File: src/rtl/seq_subtractor58_27_if.sv
// seq_subtractor58_27_if
//   Operand/result handshake bundle for the sequential 58-bit minus 27-bit
//   subtractor.
//   master : the producer/consumer side (drives operands, accepts Diff)
//   slave  : the subtractor side
//   Signals:
//     in_valid / in_ready   operand handshake
//     A (58b), B (27b)      minuend, subtrahend (unsigned)
//     out_valid / out_ready result handshake
//     Diff (59b)            A - B, bit 58 = borrow
//     zero                  Diff == 0 (only when SUB58_ZERO_FLAG_EN is defined)
interface seq_subtractor58_27_if;
  logic        in_valid;
  logic        in_ready;
  logic [57:0] A;
  logic [26:0] B;
  logic        out_valid;
  logic        out_ready;
  logic [58:0] Diff;
`ifdef SUB58_ZERO_FLAG_EN
  logic        zero;
`endif

  modport master (
`ifdef SUB58_ZERO_FLAG_EN
    input  zero,
`endif
    output in_valid, A, B, out_ready,
    input  in_ready, out_valid, Diff
  );

  modport slave (
`ifdef SUB58_ZERO_FLAG_EN
    output zero,
`endif
    input  in_valid, A, B, out_ready,
    output in_ready, out_valid, Diff
  );
endinterface

File: src/rtl/seq_subtractor58_27.sv
// seq_subtractor58_27
//   Sequential subtractor: Diff = A - zero_extend(B) as a 59-bit two's
//   complement value (bit 58 = borrow). Operands are latched in IDLE, then
//   four CALC cycles each subtract one 16-bit slice (the last one 10 bits)
//   while rippling the borrow, then the result is offered in DONE until
//   out_ready is seen.
//   Ports:
//     clk  : clock, rising edge
//     rst  : asynchronous active-high reset
//     bus  : seq_subtractor58_27_if.slave (in/out handshakes, A, B, Diff)
//   Optional feature macro: SUB58_ZERO_FLAG_EN adds bus.zero (Diff == 0),
//   registered together with the final slice, cleared on handshake/reset.
module seq_subtractor58_27 #(
  parameter int SLICE_W = 16
) (
  input  logic                   clk,
  input  logic                   rst,
  seq_subtractor58_27_if.slave   bus
);

  localparam int NUM_SLICES = 4;
  localparam int PAD_W      = SLICE_W * NUM_SLICES;
  localparam int LAST_LO    = SLICE_W * (NUM_SLICES - 1);
  localparam int LAST_W     = 58 - LAST_LO;

  typedef enum logic [1:0] {IDLE, CALC, DONE} state_t;

  state_t      state_reg, state_next;
  logic [57:0] a_reg;
  logic [57:0] b_reg;
  logic        borrow_reg;
  logic [1:0]  idx_reg;
  logic [58:0] diff_reg;
  logic [58:0] diff_next;
  logic        in_ready;
  logic        out_valid;

  // Operands padded to a whole number of slices; the pad bits are zero, so
  // the borrow out of the padded top slice equals the borrow of its 10-bit
  // payload.
  logic [PAD_W-1:0]   a_pad, b_pad;
  logic [SLICE_W-1:0] a_slice [NUM_SLICES];
  logic [SLICE_W-1:0] b_slice [NUM_SLICES];
  logic [SLICE_W-1:0] a_cur, b_cur;
  logic [SLICE_W:0]   slice_res;

  assign a_pad = {{(PAD_W-58){1'b0}}, a_reg};
  assign b_pad = {{(PAD_W-58){1'b0}}, b_reg};

  generate
    for (genvar gi = 0; gi < NUM_SLICES; gi++) begin : g_slice
      assign a_slice[gi] = a_pad[gi*SLICE_W +: SLICE_W];
      assign b_slice[gi] = b_pad[gi*SLICE_W +: SLICE_W];
    end
  endgenerate

  assign a_cur = a_slice[idx_reg];
  assign b_cur = b_slice[idx_reg];

  // One extra bit on the left catches the borrow-out of this slice.
  assign slice_res = {1'b0, a_cur} - {1'b0, b_cur} - {{SLICE_W{1'b0}}, borrow_reg};

  // Merge the current slice result into the running difference.
  always_comb begin
    diff_next = diff_reg;
    for (int i = 0; i < NUM_SLICES - 1; i++) begin
      if (idx_reg == 2'(i)) begin
        diff_next[i*SLICE_W +: SLICE_W] = slice_res[SLICE_W-1:0];
      end
    end
    if (idx_reg == 2'(NUM_SLICES - 1)) begin
      diff_next[LAST_LO +: LAST_W] = slice_res[LAST_W-1:0];
      diff_next[58]                = slice_res[SLICE_W];
    end
  end

  // Next-state and handshake outputs.
  always_comb begin
    state_next = state_reg;
    in_ready   = 1'b0;
    out_valid  = 1'b0;
    case (state_reg)
      IDLE: begin
        in_ready = 1'b1;
        if (bus.in_valid) state_next = CALC;
      end
      CALC: begin
        if (idx_reg == 2'(NUM_SLICES - 1)) state_next = DONE;
      end
      DONE: begin
        out_valid = 1'b1;
        if (bus.out_ready) state_next = IDLE;
      end
      default: state_next = IDLE;
    endcase
  end

  always_ff @(posedge clk or posedge rst) begin
    if (rst) begin
      state_reg <= IDLE;
    end else begin
      state_reg <= state_next;
    end
  end

  always_ff @(posedge clk or posedge rst) begin
    if (rst) begin
      a_reg      <= '0;
      b_reg      <= '0;
      borrow_reg <= 1'b0;
      idx_reg    <= '0;
      diff_reg   <= '0;
    end else begin
      case (state_reg)
        IDLE: begin
          if (bus.in_valid) begin
            a_reg      <= bus.A;
            b_reg      <= {31'b0, bus.B};
            borrow_reg <= 1'b0;
            idx_reg    <= '0;
          end
        end
        CALC: begin
          diff_reg   <= diff_next;
          borrow_reg <= slice_res[SLICE_W];
          idx_reg    <= idx_reg + 2'd1;
        end
        default: ;
      endcase
    end
  end

`ifdef SUB58_ZERO_FLAG_EN
  logic zero_reg;

  always_ff @(posedge clk or posedge rst) begin
    if (rst) begin
      zero_reg <= 1'b0;
    end else if (state_reg == CALC && idx_reg == 2'(NUM_SLICES - 1)) begin
      zero_reg <= (diff_next == '0);
    end else if (state_reg == DONE && bus.out_ready) begin
      zero_reg <= 1'b0;
    end
  end

  assign bus.zero = zero_reg;
`endif

  assign bus.in_ready  = in_ready;
  assign bus.out_valid = out_valid;
  assign bus.Diff      = diff_reg;

endmodule

File: src/flat_wrapper.sv
// flat-port wrapper written by rule: the top's interface ports become plain ports
module seq_subtractor58_27_flat 
#(
  parameter int SLICE_W = 16
)
  (clk, rst, bus_in_valid, bus_A, bus_B, bus_out_ready, bus_in_ready, bus_out_valid, bus_Diff);
  seq_subtractor58_27_if bus_i ();
  input  logic clk;
  input  logic rst;
  input wire logic [$bits(bus_i.in_valid)-1:0] bus_in_valid;
  input wire logic [$bits(bus_i.A)-1:0] bus_A;
  input wire logic [$bits(bus_i.B)-1:0] bus_B;
  input wire logic [$bits(bus_i.out_ready)-1:0] bus_out_ready;
  output wire logic [$bits(bus_i.in_ready)-1:0] bus_in_ready;
  output wire logic [$bits(bus_i.out_valid)-1:0] bus_out_valid;
  output wire logic [$bits(bus_i.Diff)-1:0] bus_Diff;
  assign bus_i.in_valid = bus_in_valid;
  assign bus_i.A = bus_A;
  assign bus_i.B = bus_B;
  assign bus_i.out_ready = bus_out_ready;
  assign bus_in_ready = bus_i.in_ready;
  assign bus_out_valid = bus_i.out_valid;
  assign bus_Diff = bus_i.Diff;
  seq_subtractor58_27 #(.SLICE_W(SLICE_W)) u_core (.clk(clk), .rst(rst), .bus(bus_i));
endmodule
File: config.mk
export PLATFORM = ihp-sg13g2
export DESIGN_NAME = seq_subtractor58_27_flat
export DESIGN_NICKNAME = d
export VERILOG_FILES = /design/src/rtl/seq_subtractor58_27_if.sv /design/src/rtl/seq_subtractor58_27.sv /design/src/flat_wrapper.sv
export SDC_FILE = /design/constraint.sdc
export NUM_CORES = 1
export LEC_CHECK = 0
export ABC_AREA = 1
export BUFFER_PORTS_ARGS = -buffer_cell sg13g2_buf_2
export CORE_MARGIN = 20
export CORE_UTILIZATION = 50
export DETAILED_ROUTE_END_ITERATION = 10
export HOLD_SLACK_MARGIN = 0.06
export PLACE_DENSITY = 0.79
export SLEW_MARGIN = 20
export SYNTH_ARGS = -nofsm -noshare
export SYNTH_HDL_FRONTEND = slang
export SYNTH_SLANG_ARGS = --single-unit
File: constraint.sdc
create_clock -name clk -period 3.3 [get_ports clk]
set_clock_uncertainty 0.05 [all_clocks]
set_input_delay 0.825 -clock clk [delete_from_list [all_inputs] [get_ports clk]]
set_output_delay 0.825 -clock clk [all_outputs]
set_load 0.02 [all_outputs]
File: ihp-sg13g2_excerpts/config.mk
# Excerpt of ihp-sg13g2/config.mk
# A value set with ?= is a default, which the design's own settings replace.
export DONT_USE_CELLS += \
sg13g2_lgcp_1 \
sg13g2_sighold \
sg13g2_slgcp_1 \
sg13g2_dfrbp_2
export MIN_ROUTING_LAYER    ?= Metal2
export MAX_ROUTING_LAYER    ?= Metal5
File: ihp-sg13g2_excerpts/tech.lef
# Excerpt of ihp-sg13g2/lef/sg13g2_tech.lef
LAYER Metal1
  TYPE ROUTING ;
  DIRECTION HORIZONTAL ;
  PITCH 0.42 ;
  WIDTH 0.16 ;
END Metal1
LAYER Metal2
  TYPE ROUTING ;
  DIRECTION VERTICAL ;
  PITCH 0.48 ;
  WIDTH 0.20 ;
END Metal2
LAYER Metal3
  TYPE ROUTING ;
  DIRECTION HORIZONTAL ;
  PITCH 0.42 ;
  WIDTH 0.20 ;
END Metal3
LAYER Metal4
  TYPE ROUTING ;
  DIRECTION VERTICAL ;
  PITCH 0.48 ;
  WIDTH 0.20 ;
END Metal4
LAYER Metal5
  TYPE ROUTING ;
  DIRECTION HORIZONTAL ;
  PITCH 0.42 ;
  WIDTH 0.20 ;
END Metal5
# Excerpt of ihp-sg13g2/lef/sg13g2_stdcell.lef
SITE CoreSite
  CLASS CORE ;
  SIZE 0.48 BY 3.78 ;
END CoreSite
File: ihp-sg13g2_excerpts/setRC.tcl
# Excerpt of ihp-sg13g2/setRC.tcl
# kohm/um and pF/um, for estimates until the routed wires are extracted.
set_layer_rc -layer Metal2 -resistance 2.53519E-03 -capacitance 1.69121E-04
set_layer_rc -layer Metal3 -resistance 1.54329E-03 -capacitance 1.82832E-04
set_layer_rc -layer Metal4 -resistance 6.31424E-04 -capacitance 1.66454E-04
set_layer_rc -layer Metal5 -resistance 6.84051E-04 -capacitance 8.57431E-05
set_wire_rc -signal -resistance 2.07259E-03 -capacitance 1.73072E-04
set_wire_rc -clock -resistance 2.48603E-03 -capacitance 1.44812E-04
File: ihp-sg13g2_excerpts/cells.lib
/* An excerpt, not the whole library; the values are those that the flow read. It holds, for a
   selection of cell families, the type with the most total area after synthesis. Some cells of the
   worst setup path after layout are included. Delay tables are given for some arcs of that path.
   Everything else is left out. */
/* ihp-sg13g2/lib/sg13g2_stdcell_typ_1p20V_25C.lib */
library (sg13g2_stdcell_typ_1p20V_25C) {
  delay_model : table_lookup;
  capacitive_load_unit (1,pf);
  leakage_power_unit : "1pW";
  time_unit : "1ns";
  voltage_unit : "1V";
  nom_temperature : 25;
  nom_voltage : 1.2;
  operating_conditions (sg13g2_stdcell_typ_1p20V_25C) {
    process : 1;
    temperature : 25;
    voltage : 1.2;
  }
  lu_table_template (TIMING_DELAY_7x7ds1) {
    variable_1 : input_net_transition;
    variable_2 : total_output_net_capacitance;
  }
  cell (sg13g2_a21oi_1) {
    area : 9.072;
    cell_leakage_power : 114.477;
    pin (Y) {
      direction : "output";
      function : "!((A1*A2)+B1)";
      max_capacitance : 0.3;
    }
    pin (A1) {
      direction : "input";
      capacitance : 0.00301392;
    }
    pin (A2) {
      direction : "input";
      capacitance : 0.00304949;
    }
    pin (B1) {
      direction : "input";
      capacitance : 0.00287829;
    }
  }
  cell (sg13g2_dfrbpq_1) {
    area : 48.9888;
    cell_leakage_power : 510.516;
    pin (Q) {
      direction : "output";
      function : "IQ";
      max_capacitance : 0.3;
    }
    pin (CLK) {
      direction : "input";
      capacitance : 0.00276968;
    }
    pin (D) {
      direction : "input";
      capacitance : 0.00141962;
    }
    pin (RESET_B) {
      direction : "input";
      capacitance : 0.00508666;
    }
    ff (IQ,IQN) {
      clear : "RESET_B'";
      clocked_on : "CLK";
      next_state : "D";
    }
  }
  cell (sg13g2_inv_2) {
    area : 7.2576;
    pin (Y) {
      direction : "output";
      function : "!(A)";
      max_capacitance : 0.6;
      timing () {
        related_pin : "A";
        timing_sense : negative_unate;
        timing_type : combinational;
        cell_fall (TIMING_DELAY_7x7ds1) {
          index_1 ("0.0186, 0.0966, 0.174, 0.3294, 0.6408, 1.263, 2.5074");
          index_2 ("0.001, 0.0468, 0.078, 0.1296, 0.216, 0.36, 0.6");
          values ( \
            "0.0173028, 0.0716669, 0.106156, 0.163123, 0.258475, 0.417396, 0.68226", \
            "0.0342181, 0.117249, 0.15504, 0.213225, 0.308645, 0.46743, 0.732307", \
            "0.0429622, 0.15119, 0.195612, 0.259395, 0.357625, 0.516723, 0.781222", \
            "0.0539328, 0.201876, 0.259013, 0.336465, 0.4471, 0.613105, 0.878538", \
            "0.0687964, 0.27678, 0.354385, 0.456963, 0.594909, 0.787725, 1.07158", \
            "0.0883517, 0.380479, 0.491683, 0.632519, 0.819937, 1.06572, 1.40555", \
            "0.113438, 0.515765, 0.676644, 0.88139, 1.14059, 1.48104, 1.92428" \
          );
        }
      }
    }
    pin (A) {
      direction : "input";
      capacitance : 0.00567488;
    }
  }
  cell (sg13g2_mux2_1) {
    area : 18.144;
    cell_leakage_power : 246.339;
    pin (X) {
      direction : "output";
      function : "(!S*A0)+(S*A1)";
      max_capacitance : 0.3;
    }
    pin (A0) {
      direction : "input";
      capacitance : 0.00278055;
    }
    pin (A1) {
      direction : "input";
      capacitance : 0.00288461;
    }
    pin (S) {
      direction : "input";
      capacitance : 0.00505031;
    }
  }
  cell (sg13g2_nand2_1) {
    area : 7.2576;
    pin (Y) {
      direction : "output";
      function : "!(A*B)";
      max_capacitance : 0.3;
      timing () {
        related_pin : "A";
        timing_sense : negative_unate;
        timing_type : combinational;
        cell_fall (TIMING_DELAY_7x7ds1) {
          index_1 ("0.0186, 0.0966, 0.174, 0.3294, 0.6408, 1.263, 2.5074");
          index_2 ("0.001, 0.0234, 0.039, 0.0648, 0.108, 0.18, 0.3");
          values ( \
            "0.0301493, 0.124142, 0.187883, 0.29313, 0.469409, 0.762919, 1.25192", \
            "0.0529312, 0.165599, 0.230177, 0.335584, 0.511926, 0.805905, 1.2946", \
            "0.0657727, 0.201198, 0.27019, 0.377409, 0.55381, 0.84744, 1.33675", \
            "0.083334, 0.257155, 0.338092, 0.455491, 0.636576, 0.930417, 1.41947", \
            "0.108238, 0.339725, 0.442995, 0.58445, 0.789091, 1.09727, 1.58804", \
            "0.142924, 0.458353, 0.594399, 0.778627, 1.03151, 1.38982, 1.91688", \
            "0.191579, 0.617376, 0.80621, 1.05328, 1.38733, 1.84044, 2.47157" \
          );
        }
      }
    }
    pin (A) {
      direction : "input";
      capacitance : 0.00288593;
    }
    pin (B) {
      direction : "input";
      capacitance : 0.00297812;
    }
  }
  cell (sg13g2_nor2_1) {
    area : 7.2576;
    cell_leakage_power : 82.9235;
    pin (Y) {
      direction : "output";
      function : "!(A+B)";
      max_capacitance : 0.3;
    }
    pin (A) {
      direction : "input";
      capacitance : 0.00304068;
    }
    pin (B) {
      direction : "input";
      capacitance : 0.00291906;
    }
  }
}
Word level (Yosys, flattened, before mapping):

Cells that the tools add are included.

* $add $sub $neg: 3
* order comparisons: 1
* eq/ne operators: 8
* multiplexer cells: 16
* bitwise logic cells: 1
* reduce and logical (&&, ||, !) cells: 10

Operator list (count)
* $bmux W16 S2: 2
* $mux W16: 4
* $sub A16 B16 Y17: 1
* $sub A17 B1 Y17: 1
* $reduce_and A2 Y1: 6
* $mux W2: 4
* $eq A2 B2 Y1 const B: 3
* $pmux W2 S3: 1
* $eq A2 B1 Y1 const B: 2
* $logic_not A2 Y1: 2
* $ne A2 B2 Y1 const B: 2
* $pmux W2 S2: 1
* $ge A3 B3 Y1 const B: 1
* $mux W1: 3
* $not A2 Y3: 1
* $reduce_and A3 Y1: 1
* $add A2 B1 Y2 const B: 1
* $ne A2 B1 Y1 const B: 1
* $pmux W1 S2: 1
* $reduce_bool A2 Y1: 1

* register bits after elaboration: 149
* bits of input ports: 89
* word-level logic and storage cells: 48

Logic depth before layout (Yosys ltp):

* depth after elaboration: 7
* depth in mapped cells: 26
* depth with buffers taken out: 24

Worst setup path after synthesis:

Ideal clock, no wire load.

* kind: register to register
* from: register u_core.idx_reg[0]
* to: register u_core.diff_reg[31] (netlist: u_core.bus.Diff[31])
* setup time: 0.118 ns
* arrival: 1.711 ns
* slack: 1.421 ns
* cell stages (with the launch flop): 25
* period minus slack after synthesis: 1.879 ns
* path through: dfrbpq_1 buf_16 inv_8 nand2_2 buf_8 inv_8 a21oi_2 nor2b_2 xor2_1 nor2b_2 nor2_2 nand2_2 nand4_1 nand3_1 nand3_1 nand2_2 nand2_2 nand2_2 nand2_2 nand2_2 nand2_2 nand2_2 nand2_2 nand2_2 nand2_2

* cells in the longest elaborated chain, start to end: 6

RTL lines
* start: declaration: RTL line seq_subtractor58_27.sv:32 `logic [1:0] idx_reg;`
* start signal: assignment: RTL line seq_subtractor58_27.sv:126 `idx_reg <= idx_reg + 2'd1;`
* $not A2 Y3 (not written as such): RTL line seq_subtractor58_27.sv:57, seq_subtractor58_27.sv:58
* $bmux W16 S2, on equally long branches: RTL line seq_subtractor58_27.sv:57, seq_subtractor58_27.sv:58
* $mux W16, on equally long branches (2 in series): RTL line seq_subtractor58_27.sv:57, seq_subtractor58_27.sv:58
* $sub A16 B16 Y17: RTL line seq_subtractor58_27.sv:61 `assign slice_res = {1'b0, a_cur} - {1'b0, b_cur} - {{SLICE_W{1'b0}}, borrow_reg};`
* $sub A17 B1 Y17: RTL line seq_subtractor58_27.sv:61
* end signal: assignment: RTL line seq_subtractor58_27.sv:124 `diff_reg <= diff_next;`
* end: declaration: RTL line seq_subtractor58_27.sv:33 `logic [58:0] diff_reg;`

Parallel ways exist; a longest one is shown, timed or not. The select of a mux whose other input is x is not followed.
A chain may end at the register's enable or synchronous reset.

Worst setup path after layout:

* from: register u_core.idx_reg[0]
* to: register u_core.diff_reg[58] (netlist: u_core.bus.Diff[58])

Same word-level chain as after synthesis.

The excerpt's cells in the synthesized netlist:

Cells by type
* dfrbpq_1: count 149, area of all instances 7299.3 sq um
* mux2_1: count 80, area of all instances 1451.5 sq um
* nor2_1: count 85, area of all instances 616.9 sq um
* a21oi_1: count 61, area of all instances 553.4 sq um
* nand2_1: count 50, area of all instances 362.9 sq um
* inv_2: count 5, area of all instances 36.3 sq um
* other types (26): count 243, area of all instances 2472.2 sq um
* all cells: count 673, area of all instances 12792.5 sq um

Cell delays on the worst setup path of the routed design:

With extracted wires. A load is pins plus wire; the timer also models wire resistance, so a delay can differ from the table's value at that load.

* kind: register to register
* launch clock arrival: 0.3704 ns

Arcs
* dfrbpq_1: timing arc CLK -> Q, edges rise -> fall, input wire delay 0.0000 ns, input slew 0.0280 ns, output load 0.0494 pF, cell delay 0.2713 ns, output arrival 0.6416 ns
* nor2_2: timing arc A -> Y, edges fall -> rise, input wire delay 0.0002 ns, input slew 0.1558 ns, output load 0.0306 pF, cell delay 0.1772 ns, output arrival 0.8190 ns
* buf_1: timing arc A -> X, edges rise -> rise, input wire delay 0.0004 ns, input slew 0.1484 ns, output load 0.0377 pF, cell delay 0.2032 ns, output arrival 1.0226 ns
* buf_2: timing arc A -> X, edges rise -> rise, input wire delay 0.0007 ns, input slew 0.1592 ns, output load 0.0456 pF, cell delay 0.1829 ns, output arrival 1.2062 ns
* buf_1: timing arc A -> X, edges rise -> rise, input wire delay 0.0006 ns, input slew 0.1032 ns, output load 0.0329 pF, cell delay 0.1775 ns, output arrival 1.3843 ns
* inv_2: timing arc A -> Y, edges rise -> fall, input wire delay 0.0005 ns, input slew 0.1400 ns, output load 0.0259 pF, cell delay 0.0917 ns, output arrival 1.4765 ns
* nor2_1: timing arc B -> Y, edges fall -> rise, input wire delay 0.0003 ns, input slew 0.0696 ns, output load 0.0042 pF, cell delay 0.0704 ns, output arrival 1.5472 ns
* a21oi_1: timing arc B1 -> Y, edges rise -> fall, input wire delay 0.0000 ns, input slew 0.0607 ns, output load 0.0037 pF, cell delay 0.0419 ns, output arrival 1.5891 ns
* nand2_1: timing arc B -> Y, edges fall -> rise, input wire delay 0.0000 ns, input slew 0.0511 ns, output load 0.0106 pF, cell delay 0.0675 ns, output arrival 1.6566 ns
* xnor2_1: timing arc B -> Y, edges rise -> rise, input wire delay 0.0001 ns, input slew 0.0653 ns, output load 0.0064 pF, cell delay 0.1037 ns, output arrival 1.7605 ns
* nand2b_1: timing arc A_N -> Y, edges rise -> rise, input wire delay 0.0000 ns, input slew 0.0904 ns, output load 0.0074 pF, cell delay 0.1017 ns, output arrival 1.8622 ns
* nand2_1: timing arc A -> Y, edges rise -> fall, input wire delay 0.0000 ns, input slew 0.0483 ns, output load 0.0137 pF, cell delay 0.0961 ns, output arrival 1.9584 ns
* nor2_1: timing arc A -> Y, edges fall -> rise, input wire delay 0.0001 ns, input slew 0.0907 ns, output load 0.0035 pF, cell delay 0.0792 ns, output arrival 2.0377 ns
* nand3_1: timing arc C -> Y, edges rise -> fall, input wire delay 0.0000 ns, input slew 0.0593 ns, output load 0.0059 pF, cell delay 0.1008 ns, output arrival 2.1385 ns
* nand2_2: timing arc A -> Y, edges fall -> rise, input wire delay 0.0000 ns, input slew 0.0805 ns, output load 0.0127 pF, cell delay 0.0569 ns, output arrival 2.1954 ns
* nand2_2: timing arc A -> Y, edges rise -> fall, input wire delay 0.0001 ns, input slew 0.0453 ns, output load 0.0070 pF, cell delay 0.0489 ns, output arrival 2.2444 ns
* nand2_2: timing arc A -> Y, edges fall -> rise, input wire delay 0.0000 ns, input slew 0.0382 ns, output load 0.0133 pF, cell delay 0.0444 ns, output arrival 2.2889 ns
* nand2_2: timing arc A -> Y, edges rise -> fall, input wire delay 0.0001 ns, input slew 0.0457 ns, output load 0.0139 pF, cell delay 0.0653 ns, output arrival 2.3543 ns
* nand2_2: timing arc A -> Y, edges fall -> rise, input wire delay 0.0001 ns, input slew 0.0573 ns, output load 0.0068 pF, cell delay 0.0395 ns, output arrival 2.3939 ns
* nand2_2: timing arc A -> Y, edges rise -> fall, input wire delay 0.0000 ns, input slew 0.0460 ns, output load 0.0189 pF, cell delay 0.0772 ns, output arrival 2.4712 ns
* nand2_2: timing arc A -> Y, edges fall -> rise, input wire delay 0.0003 ns, input slew 0.0696 ns, output load 0.0129 pF, cell delay 0.0538 ns, output arrival 2.5253 ns
* nand2_2: timing arc A -> Y, edges rise -> fall, input wire delay 0.0001 ns, input slew 0.0437 ns, output load 0.0169 pF, cell delay 0.0716 ns, output arrival 2.5970 ns
* nand2_1: timing arc A -> Y, edges fall -> rise, input wire delay 0.0005 ns, input slew 0.0658 ns, output load 0.0048 pF, cell delay 0.0485 ns, output arrival 2.6460 ns
* o21ai_1: timing arc B1 -> Y, edges rise -> fall, input wire delay 0.0000 ns, input slew 0.0516 ns, output load 0.0028 pF, cell delay 0.0475 ns, output arrival 2.6936 ns

* arrival: 2.6936 ns
* required time: 3.4962 ns
* slack: 0.8026 ns

==> qor.yml <==
routed_wl_mm: 25.23
synthFlopType: "dfrbpq_1"
io-pin-count: 150
num_tap_cells: 0
grt_max_degree: 17
drive_gt1_share_pct: 27.41
period_minus_slack_ns: 2.497
drt_iter0_drc: 191
cts_setup_buffers: 0
cp_num_buf_inv: 4
largest_register_ffs: 59
postCtsHoldBufs: 0
numCtsBuffers: 49
holdPathEnd: "u_core.bus.Diff[13]$_DFFE_PP0P_"
ff2ff_setup_slack_ns: 0.80
cts_tree: "built"
use_metal4_pct: 0.02239
crit_family: "simple AND/OR/NAND/NOR gates"
path_max_fanout: 8
hold_class: "flop to flop"
end_kind: "flop"
ys_seq_elements: 149
cts_max_path_buffers: 3
drtPass1Iterations: 4
violations: "max-fanout violations"
grt-busiest-layer: "Metal2"
metal3_usage_pct: 15.60
nets: 992
cts_resized: 0
grt-ovfl-total: 0
worstPathRequired_ns: 3.50
num_rows: 41
path_clk_slew_ns: 0.03
rr_worst_depth: 23
grt_setup_unrepaired: "no"
cts-root-buf: "buf_8"
place_congestion: 0.5609
worstSetupPathType: "flop to flop"
slew_headroom_pct: 83.86
grt_usage_pct: 8.578
die_area_mm2: 0.03998
r2r-end: "u_core.bus.Diff[58]$_DFFE_PP0P_"
syn_to_final_growth_pct: 23.26
synth_area_mm2: 0.01279
drv_slew: 0
drv_fanout: 1
finalHoldViolCount: 0
grt_util_metal2_pct: 19.00
max_freq_mhz: 400.4
syn_nets: 762
htreeDepth: 5
critPathLaunchType: "flop"
dieHeight_um: 200.0
start_util_pct: 51.80
worstMarginPinSlew_ns: 0.4046
synth_warnings: 1
io_buffer_count: 149
wl_per_cell_um: 27.67
crit_slowest_cell: "dfrbpq_1"
critical_path_arrival_ns: 2.69
grt_pass1_wl_mm: 38.23
clock_latency_ns: 0.37
setup_tns_ns: 0
slowest_delay_ns: 0.27
first_global_vias: 5715
drcViolationCount: 0
vias_per_cell: 5.762
layout_commonest_cell: "buf_2"
syn_inst: 673
cts_sinks: 149
worst-path-stages: 23
worstPathCellList: "nor2_2, buf_1, buf_2, buf_1, inv_2, nor2_1, a21oi_1, nand2_1, xnor2_1, nand2b_1, nand2_1, nor2_1, nand3_1, nand2_2, nand2_2, nand2_2, nand2_2, nand2_2, nand2_2, nand2_2, nand2_2, nand2_1, o21ai_1"
path_common_cell: "nand2_2"
holdPathStages: 2
status: "finished with violations"
ys_seq_area_share_pct: 57.06
die-width_um: 200.0
avgSynthCellArea_um2: 19.01
fin_crit_sh_pct: 75.68
antenna_found_initial: 0
setup_viol: 0
hp-start: "u_core.bus.Diff[13]$_DFFE_PP0P_"
antenna_cells: 0
hpwlAfterDp_mm: 19.64
synth.distinct_cells: 32
core_mm2: 0.02470
final_antenna_net_count: 0
cap_viol_max_count: 0
vias: 5255
reg2reg_from: "u_core.idx_reg[0]$_DFFE_PP0P_"
final_cell_mix: "153 x buf_2, 149 x dfrbpq_1, 85 x nor2_1"
[routing by layer]
layer | routed length [µm] | vias up
Metal4 | 384 | 0
Metal3 | 12820 | 65
Metal5 | 0 | -
Metal1 | - | 2832
Metal2 | 12030 | 2358
[worst min-delay path, delay by kind of cell (launching register included)]
kind / cells / cell delay [ns]
AND/OR/NAND/NOR: 2 / 0.08
flip-flops: 1 / 0.17
[how the worst max path moves through the flow]
stage | start | to
3_5_place_dp | u_core.idx_reg[0]$_DFFE_PP0P_ | u_core.bus.Diff[58]$_DFFE_PP0P_
4_1_cts | u_core.idx_reg[0]$_DFFE_PP0P_ | u_core.bus.Diff[58]$_DFFE_PP0P_
5_1_grt | u_core.idx_reg[0]$_DFFE_PP0P_ | u_core.bus.Diff[58]$_DFFE_PP0P_
6_report | u_core.idx_reg[0]$_DFFE_PP0P_ | u_core.bus.Diff[58]$_DFFE_PP0P_
2_1_floorplan | rst | u_core.a_reg[0]$_DFFE_PP0P_
3_3_place_gp | u_core.idx_reg[0]$_DFFE_PP0P_ | u_core.bus.Diff[13]$_DFFE_PP0P_
[final cells by class]
| cell class | count | area (µm²) |
|---|---|---|
| Fill cell | 1193 | 8929 |
| Sequential cell | 149 | 7299 |
| Multi-Input combinational cell | 439 | 4765 |
| Timing Repair Buffer | 209 | 1794 |
| Clock buffer | 49 | 1504 |
| Inverter | 55 | 346.6 |
| Clock inverter | 11 | 59.88 |
[cells by family after synthesis]
logic type | Yosys count | share of synthesized area [%]
AND/OR/NAND/NOR | 219 | 14.27
flip-flops | 149 | 57.06
AO/OA/AOI/OAI | 116 | 8.901
buffers and inverters | 85 | 5.702
multiplexers | 80 | 11.35
XOR/XNOR | 24 | 2.723
[metrics by stage]
step / setup WS (ns) / util, % / area, µm² / hold slack, ns / std cells
after global routing: 0.5421 / 63.85 / 15770 / 0.2561 / 912
after global placement: 0.9380 / 57.52 / 14200 / 0.2275 / 852
after CTS: 0.7915 / 63.85 / 15770 / 0.2449 / 912
after detailed placement: 0.8060 / 57.52 / 14200 / 0.2348 / 852
final: 0.8026 / 63.85 / 15770 / 0.2412 / 912
after floorplan: 0.9212 / - / 12800 / 0.2161 / 673
[synth_stat cells (11+ instances only)]
master	number	area, µm²
a21oi_1	61	553.4
a22oi_1	22	238.7
buf_1	20	145.2
dfrbpq_1	149	7299
inv_1	46	250.4
mux2_1	80	1452
nand2_1	50	362.9
nand2_2	26	283.0
nand2b_1	15	136.1
nand3_1	17	154.2
nor2_1	85	616.9
nor2b_1	11	99.79
o21ai_1	24	217.7
xnor2_1	15	217.7
Power is left out: the tool's default activity adds up to more than one toggle a clock period on the data nets, which glitch-free logic cannot reach.
